<file path="src/rtl/stopwatch_ctrl.sv">
// Stopwatch button front-end: two debounced buttons drive a small FSM that emits count/clear controls.
// Define STOPWATCH_CTRL_SYNC_EN to put a 2-flop synchroniser in front of each debouncer (needed for real pins).

module stopwatch_ctrl_btn #(
  parameter int DEBOUNCE_CYCLES = 4,
  parameter int CNT_W           = $clog2(DEBOUNCE_CYCLES)
) (
  input  logic clk_i,
  input  logic reset_ni,
  input  logic btn_i,
  output logic press_o
);

  logic s;

`ifdef STOPWATCH_CTRL_SYNC_EN
  logic [1:0] sync_q;
  logic [1:0] sync_d;

  always_comb begin
    sync_d = {sync_q[0], btn_i};
  end

  always_ff @(posedge clk_i or negedge reset_ni) begin
    if (!reset_ni) begin
      sync_q <= '0;
    end else begin
      sync_q <= sync_d;
    end
  end

  assign s = sync_q[1];
`else
  assign s = btn_i;
`endif

  logic             db_q;
  logic             db_d;
  logic             db_dly_q;
  logic [CNT_W-1:0] cnt_q;
  logic [CNT_W-1:0] cnt_d;

  // Any sample that agrees with the accepted level restarts the stability count.
  always_comb begin
    db_d  = db_q;
    cnt_d = cnt_q;
    if (s == db_q) begin
      cnt_d = '0;
    end else if (cnt_q == CNT_W'(DEBOUNCE_CYCLES - 1)) begin
      db_d  = s;
      cnt_d = '0;
    end else begin
      cnt_d = cnt_q + CNT_W'(1);
    end
  end

  always_ff @(posedge clk_i or negedge reset_ni) begin
    if (!reset_ni) begin
      db_q     <= 1'b0;
      db_dly_q <= 1'b0;
      cnt_q    <= '0;
    end else begin
      db_q     <= db_d;
      db_dly_q <= db_q;
      cnt_q    <= cnt_d;
    end
  end

  assign press_o = db_q & ~db_dly_q;

endmodule

module stopwatch_ctrl #(
  parameter int DEBOUNCE_CYCLES = 4,
  parameter int CNT_W           = $clog2(DEBOUNCE_CYCLES)
) (
  input  logic clk_i,
  input  logic reset_ni,
  input  logic start_btn_i,
  input  logic clear_btn_i,
  output logic count_o,
  output logic clear_o,
  output logic busy_o
);

  typedef enum logic [1:0] {
    IDLE     = 2'd0,
    RUN      = 2'd1,
    CLR_ARM  = 2'd2,
    CLR_FIRE = 2'd3
  } state_t;

  logic [1:0] btn_raw;
  logic [1:0] press;

  assign btn_raw = {clear_btn_i, start_btn_i};

  // Bit 0 is Start/Stop, bit 1 is Clear.
  for (genvar gi = 0; gi < 2; gi++) begin : g_btn
    stopwatch_ctrl_btn #(
      .DEBOUNCE_CYCLES(DEBOUNCE_CYCLES),
      .CNT_W          (CNT_W)
    ) u_btn (
      .clk_i   (clk_i),
      .reset_ni(reset_ni),
      .btn_i   (btn_raw[gi]),
      .press_o (press[gi])
    );
  end

  state_t state_q;
  state_t state_d;
  logic   count_q;
  logic   count_d;
  logic   clear_q;
  logic   clear_d;
  logic   busy_q;
  logic   busy_d;

  // Clear has priority over start; presses during a clear sequence are dropped.
  always_comb begin
    state_d = state_q;
    count_d = 1'b0;
    clear_d = 1'b0;
    busy_d  = 1'b0;
    unique case (state_q)
      IDLE: begin
        if (press[1]) begin
          state_d = CLR_ARM;
        end else if (press[0]) begin
          state_d = RUN;
        end
      end
      RUN: begin
        if (press[1]) begin
          state_d = CLR_FIRE;
        end else if (press[0]) begin
          state_d = IDLE;
        end
      end
      CLR_ARM:  state_d = CLR_FIRE;
      CLR_FIRE: state_d = IDLE;
      default:  state_d = IDLE;
    endcase

    // Decoding from the next state makes the registered outputs track the transition edge.
    count_d = (state_d == RUN) || (state_d == CLR_ARM);
    clear_d = (state_d == CLR_FIRE);
    busy_d  = (state_d == CLR_ARM) || (state_d == CLR_FIRE);
  end

  always_ff @(posedge clk_i or negedge reset_ni) begin
    if (!reset_ni) begin
      state_q <= IDLE;
      count_q <= 1'b0;
      clear_q <= 1'b0;
      busy_q  <= 1'b0;
    end else begin
      state_q <= state_d;
      count_q <= count_d;
      clear_q <= clear_d;
      busy_q  <= busy_d;
    end
  end

  assign count_o = count_q;
  assign clear_o = clear_q;
  assign busy_o  = busy_q;

endmodule

</file>
<file path="config.mk">
export PLATFORM = ihp-sg13g2
export DESIGN_NAME = stopwatch_ctrl
export DESIGN_NICKNAME = d
export VERILOG_FILES = /design/src/rtl/stopwatch_ctrl.sv
export SDC_FILE = /design/constraint.sdc
export NUM_CORES = 1
export LEC_CHECK = 0
export ABC_AREA = 1
export BUFFER_PORTS_ARGS = -buffer_cell sg13g2_buf_2
export CORE_AREA = 22 22 85 88
export CTS_BUF_LIST = sg13g2_buf_8
export CTS_CLUSTER_SIZE = 8
export DETAILED_ROUTE_END_ITERATION = 10
export DIE_AREA = 0 0 107 110
export GPL_ROUTABILITY_DRIVEN = 0
export GPL_TIMING_DRIVEN = 0
export PLACE_DENSITY = 0.45
export SYNTH_ARGS = -nofsm -noshare
export SYNTH_HDL_FRONTEND = slang
export SYNTH_SLANG_ARGS = --single-unit
export TNS_END_PERCENT = 100
</file>
<file path="constraint.sdc">
create_clock -name clk_i -period 2.48 [get_ports clk_i]
set_clock_uncertainty 0.2 [all_clocks]
set_input_delay 0.372 -clock clk_i [delete_from_list [all_inputs] [get_ports clk_i]]
set_output_delay 0.372 -clock clk_i [all_outputs]
set_load 0.01 [all_outputs]
</file>
==> results.yml, run 1 <==
worst_setup_path:
  rrSetupSlack_ns: 1.63
  worstPathRequired_ns: 1.91
  end_kind: "output pin"
  crit_family: "flip-flops"
  start_kind: "flop"
  r2r-start: "busy_o$_DFF_PN0_"
  crit_buf_inv: 1
  crit_type: "flop to output pin"
  cp.arrival_ns: 0.47
  path_cells: "buf_2"
  reg2regPathDepth: 4
  slowest_stage: "dfrbpq_1"
  timing.rr.end: "count_o$_DFF_PN0_"
  crit_path_max_fanout: 4
  path_depth: 1
  slowest_delay_ns: 0.23
synthesis:
  syn_inst: 47
  synth-seq-cells: 12
  yosysSeqAreaShare_pct: 65.32
  ys_types: 14
  netlist_area_um2: 899.9
  ys_warn_count: 1
  synth_fp_nets: 51
  syn_area_per_cell_um2: 19.15
clock_network:
  cts_max_path_buffers: 2
  hold_buffers: 0
  clkTransAtPathRegs_ns: 0.03
  clkLatencyLatePin_ns: 0.13
  cts_resized: 0
  cts_htree_levels: 1
  root_buffer: "buf_8"
  cts.sinks: 12
  cts_buffers: 3
  cts_setup_buffers: 0
  tritoncts: "built"
pwr:
  p_per_area_nw_per_um2: 673.5
  internal_power_uw: 542.0
  peakVddDrop_uv: 1852
  p_seq_share_pct: 60.2
  p_leak_uw: 0.1909
  p_switching_uw: 158.0
  power_frac_comb_pct: 20.5
  p_clk_share_pct: 19.3
  p_sw_share_pct: 22.56
grt:
  grt_pass1_vias: 329
  antenna_found_initial: 0
  grt_start_max_net_pins: 9
  gr-total-overflow: 0
  grt_pass1_wl_um: 2037
  grt_use_total_pct: 1.815
worst_hold_path:
  hp-class: "flop to flop"
  min_from: "g_btn[0].u_btn.db_q$_DFFE_PN0P_"
  hold_depth: 0
  min_delay_worst_endpoint: "g_btn[0].u_btn.db_dly_q$_DFF_PN0_"
timing:
  setup_violations: 0
  grt_setup_unrepaired: "false"
  relSlewSlack_pct: 91.45
  period_needed_ns: 1.038
  drv_fanout: 0
  hold_slack_ns: 0.03711
  final_max_slew_viol_count: 0
  fin_crit_sh_pct: 41.85
  max_freq_ghz: 0.9636
  tightest_slew_ns: 0.2145
  hold_viol: 0
  fin_setup_tns_ns: 0
die:
  core_um2: 4041
  taps: 0
  rows: 17
  die_area_um2: 11770
  die-height_um: 110
  floorplan.initialDensity_pct: 22.27
  die_x_um: 107
  ios: 7
route:
  wl_metal4_um: 18
  routed_wl_um: 1191
  drt_iter0_markers: 20
  metal2Wirelength_um: 593
  drcViolationCount: 0
  ant_nets: 0
  via_per_inst: 5.293
  dr.pass1.iters: 3
  wl_per_cell_um: 20.53
  vias: 307
  routed-wl-metal3_um: 580
cells_and_area:
  synthToLayoutAreaGrowth_pct: 15.52
  final_nets: 64
  drive_above_1_share_pct: 31.03
  nFillCells: 284
  layout_common_cells: "12 x dfrbpq_1, 6 x nor2_1, 6 x buf_2"
  num_antenna_cells: 0
  final_common_cell: "dfrbpq_1"
status:
  outcome: "finished clean"
place:
  io_buffers: 6
  dp_hpwl_um: 913.5
job:
  max_cap_violations: 0
synthesized netlist by cell type:
| cell | number | area [µm²] |
|---|---|---|
| nor3_1 | 2 | 18.14 |
| xnor2_1 | 3 | 43.55 |
| nand2_2 | 3 | 32.66 |
| nand3_1 | 2 | 18.14 |
| nor2_2 | 1 | 10.89 |
| nor2b_2 | 1 | 12.70 |
| nor2_1 | 6 | 43.55 |
| inv_2 | 3 | 21.77 |
| dfrbpq_1 | 12 | 587.9 |
| nand2_1 | 5 | 36.29 |
| nor3_2 | 1 | 16.33 |
| inv_1 | 4 | 21.77 |
| a21oi_1 | 3 | 27.22 |
| and2_1 | 1 | 9.072 |
power groups by stage:
stage	logic [µW]	clock network [µW]	registers, µW
4_1_cts	146	138	423
3_5_place_dp	145	0	425
2_1_floorplan	103	0	422
5_1_grt	171	147	432
3_3_place_gp	141	0	424
6_report	143	135	422
routing by layer:
layer / track usage (%) / share of wire, %
Metal5: 0 / 0
Metal4: 0 / 1.5
Metal3: 2.866 / 49
Metal2: 4.575 / 50
registers in the layout, indices dropped and copies added (netlist names):
name,flops
g_btn.u_btn.db_q,2
g_btn.u_btn.cnt_q,4
count_o,1
clear_o,1
busy_o,1
g_btn.u_btn.db_dly_q,2
state_q,1
through the flow:
| stage | power, µW | utilization [%] | cell area [µm²] | cells | setup WS, ns |
|---|---|---|---|---|---|
| after floorplan | 525.3 | - | 899.9 | 47 | 1.625 |
| after global placement | 565.8 | 23.62 | 954.4 | 53 | 1.510 |
| after detailed placement | 570.3 | 23.98 | 968.9 | 55 | 1.458 |
| after CTS | 707.1 | 25.73 | 1040 | 58 | 1.425 |
| after global routing | 750.2 | 25.73 | 1040 | 58 | 1.405 |
| final | 700.2 | 25.73 | 1040 | 58 | 1.442 |
worst max path at each step:
| stage | start | end |
|---|---|---|
| 6_report | busy_o$_DFF_PN0_ | busy_o |
| 5_1_grt | busy_o$_DFF_PN0_ | busy_o |
| 4_1_cts | busy_o$_DFF_PN0_ | busy_o |
| 3_5_place_dp | reset_ni | g_btn[0].u_btn.cnt_q[0]$_DFF_PN0_ |
| 3_3_place_gp | clear_btn_i | g_btn[1].u_btn.cnt_q[1]$_DFF_PN0_ |
| 2_1_floorplan | clear_btn_i | g_btn[1].u_btn.cnt_q[1]$_DFF_PN0_ |
layout make-up:
type	count	area (µm²)	share of cell area, %
Clock buffer	3	70.76	6.806
Inverter	7	43.55	4.188
Multi-Input combinational cell	28	268.5	25.83
Sequential cell	12	587.9	56.54
Timing Repair Buffer	8	68.95	6.632
logic make-up (layout without fill, tap and decap cells):
| kind of cell | Yosys count | in the layout | synth area share, % |
|---|---|---|---|
| simple gates | 22 | 22 | 21.98 |
| flops | 12 | 12 | 65.32 |
| buf+inv | 7 | 18 | 4.839 |
| compound gates | 3 | 3 | 3.024 |
| xor+xnor | 3 | 3 | 4.839 |
No activity file was read; power rests on OpenSTA's default activity.
==> run 2: changes to the inputs <==
--- a/config.mk
+++ b/config.mk
@@ -14,7 +14,7 @@
 export DIE_AREA = 0 0 107 110
 export GPL_ROUTABILITY_DRIVEN = 0
 export GPL_TIMING_DRIVEN = 0
-export PLACE_DENSITY = 0.45
+export PLACE_DENSITY = 0.47
 export SYNTH_ARGS = -nofsm -noshare
 export SYNTH_HDL_FRONTEND = slang
 export SYNTH_SLANG_ARGS = --single-unit
==> constraint.sdc (replaced) <==
create_clock -name clk_i -period 0.9 [get_ports clk_i]
set_clock_uncertainty 0.2 [all_clocks]
set_input_delay 0.135 -clock clk_i [delete_from_list [all_inputs] [get_ports clk_i]]
set_output_delay 0.135 -clock clk_i [all_outputs]
set_load 0.01 [all_outputs]
==> results.yml, run 2 (same netlist as run 1, synthesis figures left out) <==
clock_network:
  cts_setup_buffers: 0
  cts_buffers: 3
  clkTransAtPathRegs_ns: 0.03
  tritoncts: "built"
  cts.sinks: 12
  clkLatencyLatePin_ns: 0.12
  cts_htree_levels: 1
  root_buffer: "buf_8"
  cts_max_path_buffers: 2
die:
  rows: 17
  floorplan.initialDensity_pct: 22.27
  die-height_um: 110
  taps: 0
  die_area_um2: 11770
  die_x_um: 107
  ios: 7
  core_um2: 4041
timing:
  tightest_slew_ns: 0.2120
  setup_violations: 0
  fin_setup_tns_ns: 0
  max_freq_ghz: 1.161
  hold_viol: 0
  period_needed_ns: 0.8617
  final_max_slew_viol_count: 0
  drv_fanout: 0
  hold_slack_ns: 0.001008
  relSlewSlack_pct: 91.55
  fin_crit_sh_pct: 95.74
  grt_setup_unrepaired: "false"
route:
  ant_nets: 0
  drt_iter0_markers: 8
  routed_wl_um: 1178
  via_per_inst: 4.898
  drcViolationCount: 0
  wl_per_cell_um: 19.97
  dr.pass1.iters: 3
  vias: 289
worst_setup_path:
  worstPathRequired_ns: 0.71
  crit_type: "input pin to flop"
  crit_path_max_fanout: 2
  cp.arrival_ns: 0.67
  crit_family: "buffers and inverters"
  start_kind: "input pin"
  crit_buf_inv: 2
  slowest_stage: "dlygate4sd3_1"
  path_cells: "buf_2 -> dlygate4sd3_1 -> nor2_2 -> a21oi_1"
  slowest_delay_ns: 0.38
  end_kind: "flop"
cells_and_area:
  largest_register_ff_count: 4
  final_common_cell: "dfrbpq_1"
  layoutNonFillerInstCount: 59
  num_antenna_cells: 0
  synthToLayoutAreaGrowth_pct: 18.15
  utilization_pct: 26.31
  drive_above_1_share_pct: 35.59
  top_register: "g_btn.u_btn.cnt_q"
  reg_top3: "g_btn.u_btn.cnt_q (4), g_btn.u_btn.db_dly_q (2), g_btn.u_btn.db_q (2)"
  final_nets: 65
  layout_common_cells: "10 x dfrbpq_1, 6 x buf_2, 5 x nand2_1, 5 x nor2_1, 4 x inv_1"
place:
  dpl.cell_count: 55
  dp_hpwl_um: 963.6
  io_buffers: 6
job:
  max_cap_violations: 0
grt:
  grt_use_total_pct: 1.653
  grt_util_metal4_pct: 0
  grt_pass1_vias: 336
  use_metal3_pct: 2.771
  gr-total-overflow: 0
  antenna_found_initial: 0
  metal2_usage_pct: 3.962
  busiest_layer: "Metal2"
  grt_start_max_net_pins: 9
  grt_pass1_wl_um: 1936
pwr:
  p_total_uw: 1928
  peakVddDrop_uv: 4532
  p_leak_uw: 0.1895
  p_per_area_nw_per_um2: 1814
status:
  outcome: "finished clean"
worst_hold_path:
  hp-class: "input pin to flop"
==> run 2: what timing repair did <==
item	in CTS	in global routing
endpoints found under the hold margin	1	0
hold buffers	1	0
gates resized for setup	0	3
endpoints found under the setup margin	0	2
==> run 2: layout make-up <==
cell class                      count  area (µm²)
Fill cell                         289        2977
Sequential cell                    12       591.5
Multi-Input combinational cell     28       272.2
Timing Repair Buffer                9       85.28
Clock buffer                        3       70.76
Inverter                            7       43.55
==> run 2: final timing paths <==
check / start / to / slack, ns / depth (start not counted)
max in group asynchronous: reset_ni / clear_o$_DFF_PN0_ / 0.26 / 2
max reg2reg: g_btn[1].u_btn.db_q$_DFFE_PN0P_ / count_o$_DFF_PN0_ / 0.07 / 5
min reg2reg: g_btn[0].u_btn.db_q$_DFFE_PN0P_ / g_btn[0].u_btn.db_dly_q$_DFF_PN0_ / 0.04 / 0
min: start_btn_i / g_btn[0].u_btn.db_q$_DFFE_PN0P_ / 0.001 / 3
max: clear_btn_i / g_btn[1].u_btn.db_q$_DFFE_PN0P_ / 0.04 / 4
min in group asynchronous: reset_ni / g_btn[1].u_btn.db_dly_q$_DFF_PN0_ / 0.13 / 2
==> run 2: metal layers <==
metal | vias up | routed length, µm
Metal5 | - | 0
Metal4 | 0 | 5
Metal3 | 2 | 526
Metal2 | 108 | 647
Metal1 | 179 | -
==> run 2: tightest hold or removal path: stages <==
cell and delay [ns]:
buf_2 0.06, nor2_1 0.06, a21oi_1 0.03
==> run 2: where the power goes <==
group	switching (µW)	internal (µW)	total, µW
registers	104	1070	1170
clock network	114	245	360
logic	205	190	395
==> run 2: metrics by stage <==
step / cell area, µm² / setup WS [ns]
final: 1063 / 0.03834
after global routing: 1063 / 0.0007047
after CTS: 1056 / 0.04325
after detailed placement: 968.9 / 0.05684
after global placement: 954.4 / 0.06093
after floorplan: 899.9 / 0.07862
==> run 3: changes to the inputs <==
--- a/config.mk
+++ b/config.mk
@@ -8,7 +8,7 @@
 export ABC_AREA = 1
 export BUFFER_PORTS_ARGS = -buffer_cell sg13g2_buf_2
 export CORE_AREA = 22 22 85 88
-export CTS_BUF_LIST = sg13g2_buf_8
+export CTS_BUF_LIST = sg13g2_buf_16
 export CTS_CLUSTER_SIZE = 8
 export DETAILED_ROUTE_END_ITERATION = 10
 export DIE_AREA = 0 0 107 110
==> results.yml, run 3 (same netlist as run 1, synthesis figures left out) <==
grt:
  gr-total-overflow: 0
  grt_start_max_net_pins: 9
  antenna_found_initial: 0
  grt_pass1_vias: 333
  grt_pass1_wl_um: 1936
  grt_use_total_pct: 1.653
worst_hold_path:
  hp-class: "input pin to flop"
route:
  routed_wl_um: 1150
  via_per_inst: 4.914
  dr.pass1.iters: 2
  ant_nets: 0
  vias: 285
  wl_per_cell_um: 19.83
  drcViolationCount: 0
  drt_iter0_markers: 7
worst_setup_path:
  start_kind: "flop"
  end_kind: "flop"
  critPathCapture: "count_o$_DFF_PN0_"
  worstPathRequired_ns: 0.70
  r2r-start: "g_btn[1].u_btn.db_q$_DFFE_PN0P_"
  timing.rr.end: "count_o$_DFF_PN0_"
  crit_path_max_fanout: 4
  cp.arrival_ns: 0.63
  reg2regPathDepth: 5
  rrSetupSlack_ns: 0.08
  crit_start: "g_btn[1].u_btn.db_q$_DFFE_PN0P_"
  crit_type: "flop to flop"
cells_and_area:
  layout_common_cells: "10 x dfrbpq_1, 6 x nor2_1, 6 x buf_2"
  stdcell_area_um2: 1109
  final_common_cell: "dfrbpq_1"
  top_register: "g_btn.u_btn.cnt_q"
  layoutNonFillerInstCount: 58
  num_antenna_cells: 0
  largest_register_ff_count: 4
  reg_top3: "g_btn.u_btn.cnt_q (4), g_btn.u_btn.db_dly_q (2), g_btn.u_btn.db_q (2)"
  drive_above_1_share_pct: 34.48
  synthToLayoutAreaGrowth_pct: 23.19
  final_nets: 64
clock_network:
  clkTransAtPathRegs_ns: 0.02
  cts_buffers: 3
  tritoncts: "built"
  hold_buffers: 0
  root_buffer: "buf_16"
  cts_max_path_buffers: 2
  cts.sinks: 12
  cts_setup_buffers: 0
  cts_htree_levels: 1
  clkLatencyLatePin_ns: 0.12
die:
  die-height_um: 110
  rows: 17
  floorplan.initialDensity_pct: 22.27
  core_um2: 4041
  die_x_um: 107
  die_area_um2: 11770
  taps: 0
  ios: 7
timing:
  hold_viol: 0
  max_freq_ghz: 1.214
  drv_fanout: 0
  tightest_slew_ns: 0.2088
  setup_violations: 0
  hold_slack_ns: 0.004165
  relSlewSlack_pct: 91.67
  fin_crit_sh_pct: 91.52
  fin_setup_tns_ns: 0
  final_max_slew_viol_count: 0
  period_needed_ns: 0.8237
  grt_setup_unrepaired: "false"
place:
  postPlaceCellArea_um2: 968.9
  dpl.cell_count: 55
  io_buffers: 6
  dp_hpwl_um: 963.6
pwr:
  peakVddDrop_uv: 4537
  internal_power_uw: 1742
  p_leak_uw: 0.1884
  p_seq_share_pct: 53.6
  p_clk_share_pct: 28.5
  p_switching_uw: 450.0
  p_sw_share_pct: 20.53
  p_per_area_nw_per_um2: 1977
  power_frac_comb_pct: 17.9
status:
  outcome: "finished clean"
job:
  max_cap_violations: 0
[run 3: power groups by stage]
stage | clock (µW) | sequential (µW) | combinational, µW
2_1_floorplan | 0 | 1160 | 285
3_3_place_gp | 0 | 1170 | 389
3_5_place_dp | 0 | 1170 | 401
4_1_cts | 636 | 1170 | 399
5_1_grt | 651 | 1200 | 463
6_report | 625 | 1180 | 392
[run 3: critical path, cell delays in order, from the launching register on]
cell	delay [ns]
dfrbpq_1	0.22
inv_2	0.05
nor3_2	0.09
nor2b_2	0.05
nand3_1	0.04
nand2_1	0.04
[run 3: area by class of cell]
class                           instances  area (µm²)
Clock buffer                            3       136.1
Fill cell                             284        2932
Sequential cell                        12       591.5
Timing Repair Buffer                    8       68.95
Multi-Input combinational cell         28       268.5
Inverter                                7       43.55
[run 3: stage by stage]
step	total power, µW	setup WS [ns]	utilization [%]
after global routing	2314	0.002844	27.44
after detailed placement	1575	0.05684	23.98
after floorplan	1448	0.07862	-
after CTS	2208	0.04839	27.35
after global placement	1558	0.06093	23.62
final	2192	0.07634	27.44
[run 3: how the worst min path moves through the flow]
stage                                               start                                 to  slack (ns)  depth (start not counted)
final                                         clear_btn_i    g_btn[1].u_btn.db_q$_DFFE_PN0P_       0.004                          3
after global routing                          start_btn_i    g_btn[0].u_btn.db_q$_DFFE_PN0P_        0.02                          3
after CTS                                     clear_btn_i    g_btn[1].u_btn.db_q$_DFFE_PN0P_     0.00008                          3
after detailed placement  g_btn[0].u_btn.db_q$_DFFE_PN0P_  g_btn[0].u_btn.db_dly_q$_DFF_PN0_        0.03                          0
after global placement    g_btn[0].u_btn.db_q$_DFFE_PN0P_  g_btn[0].u_btn.db_dly_q$_DFF_PN0_        0.03                          0
after floorplan           g_btn[0].u_btn.db_q$_DFFE_PN0P_  g_btn[0].u_btn.db_dly_q$_DFF_PN0_        0.02                          0
[run 3: timing repair]
item | 4_1_cts | 5_1_grt
hold endpoints to repair | 0 | 0
resized for setup | 0 | 2
setup endpoints to repair | 0 | 1
[run 3: routing by layer]
metal / GRT usage [%] / wire length (µm)
Metal2: 4.085 / 616
Metal3: 2.675 / 513
Metal4: 0 / 19
Metal5: 0 / 0
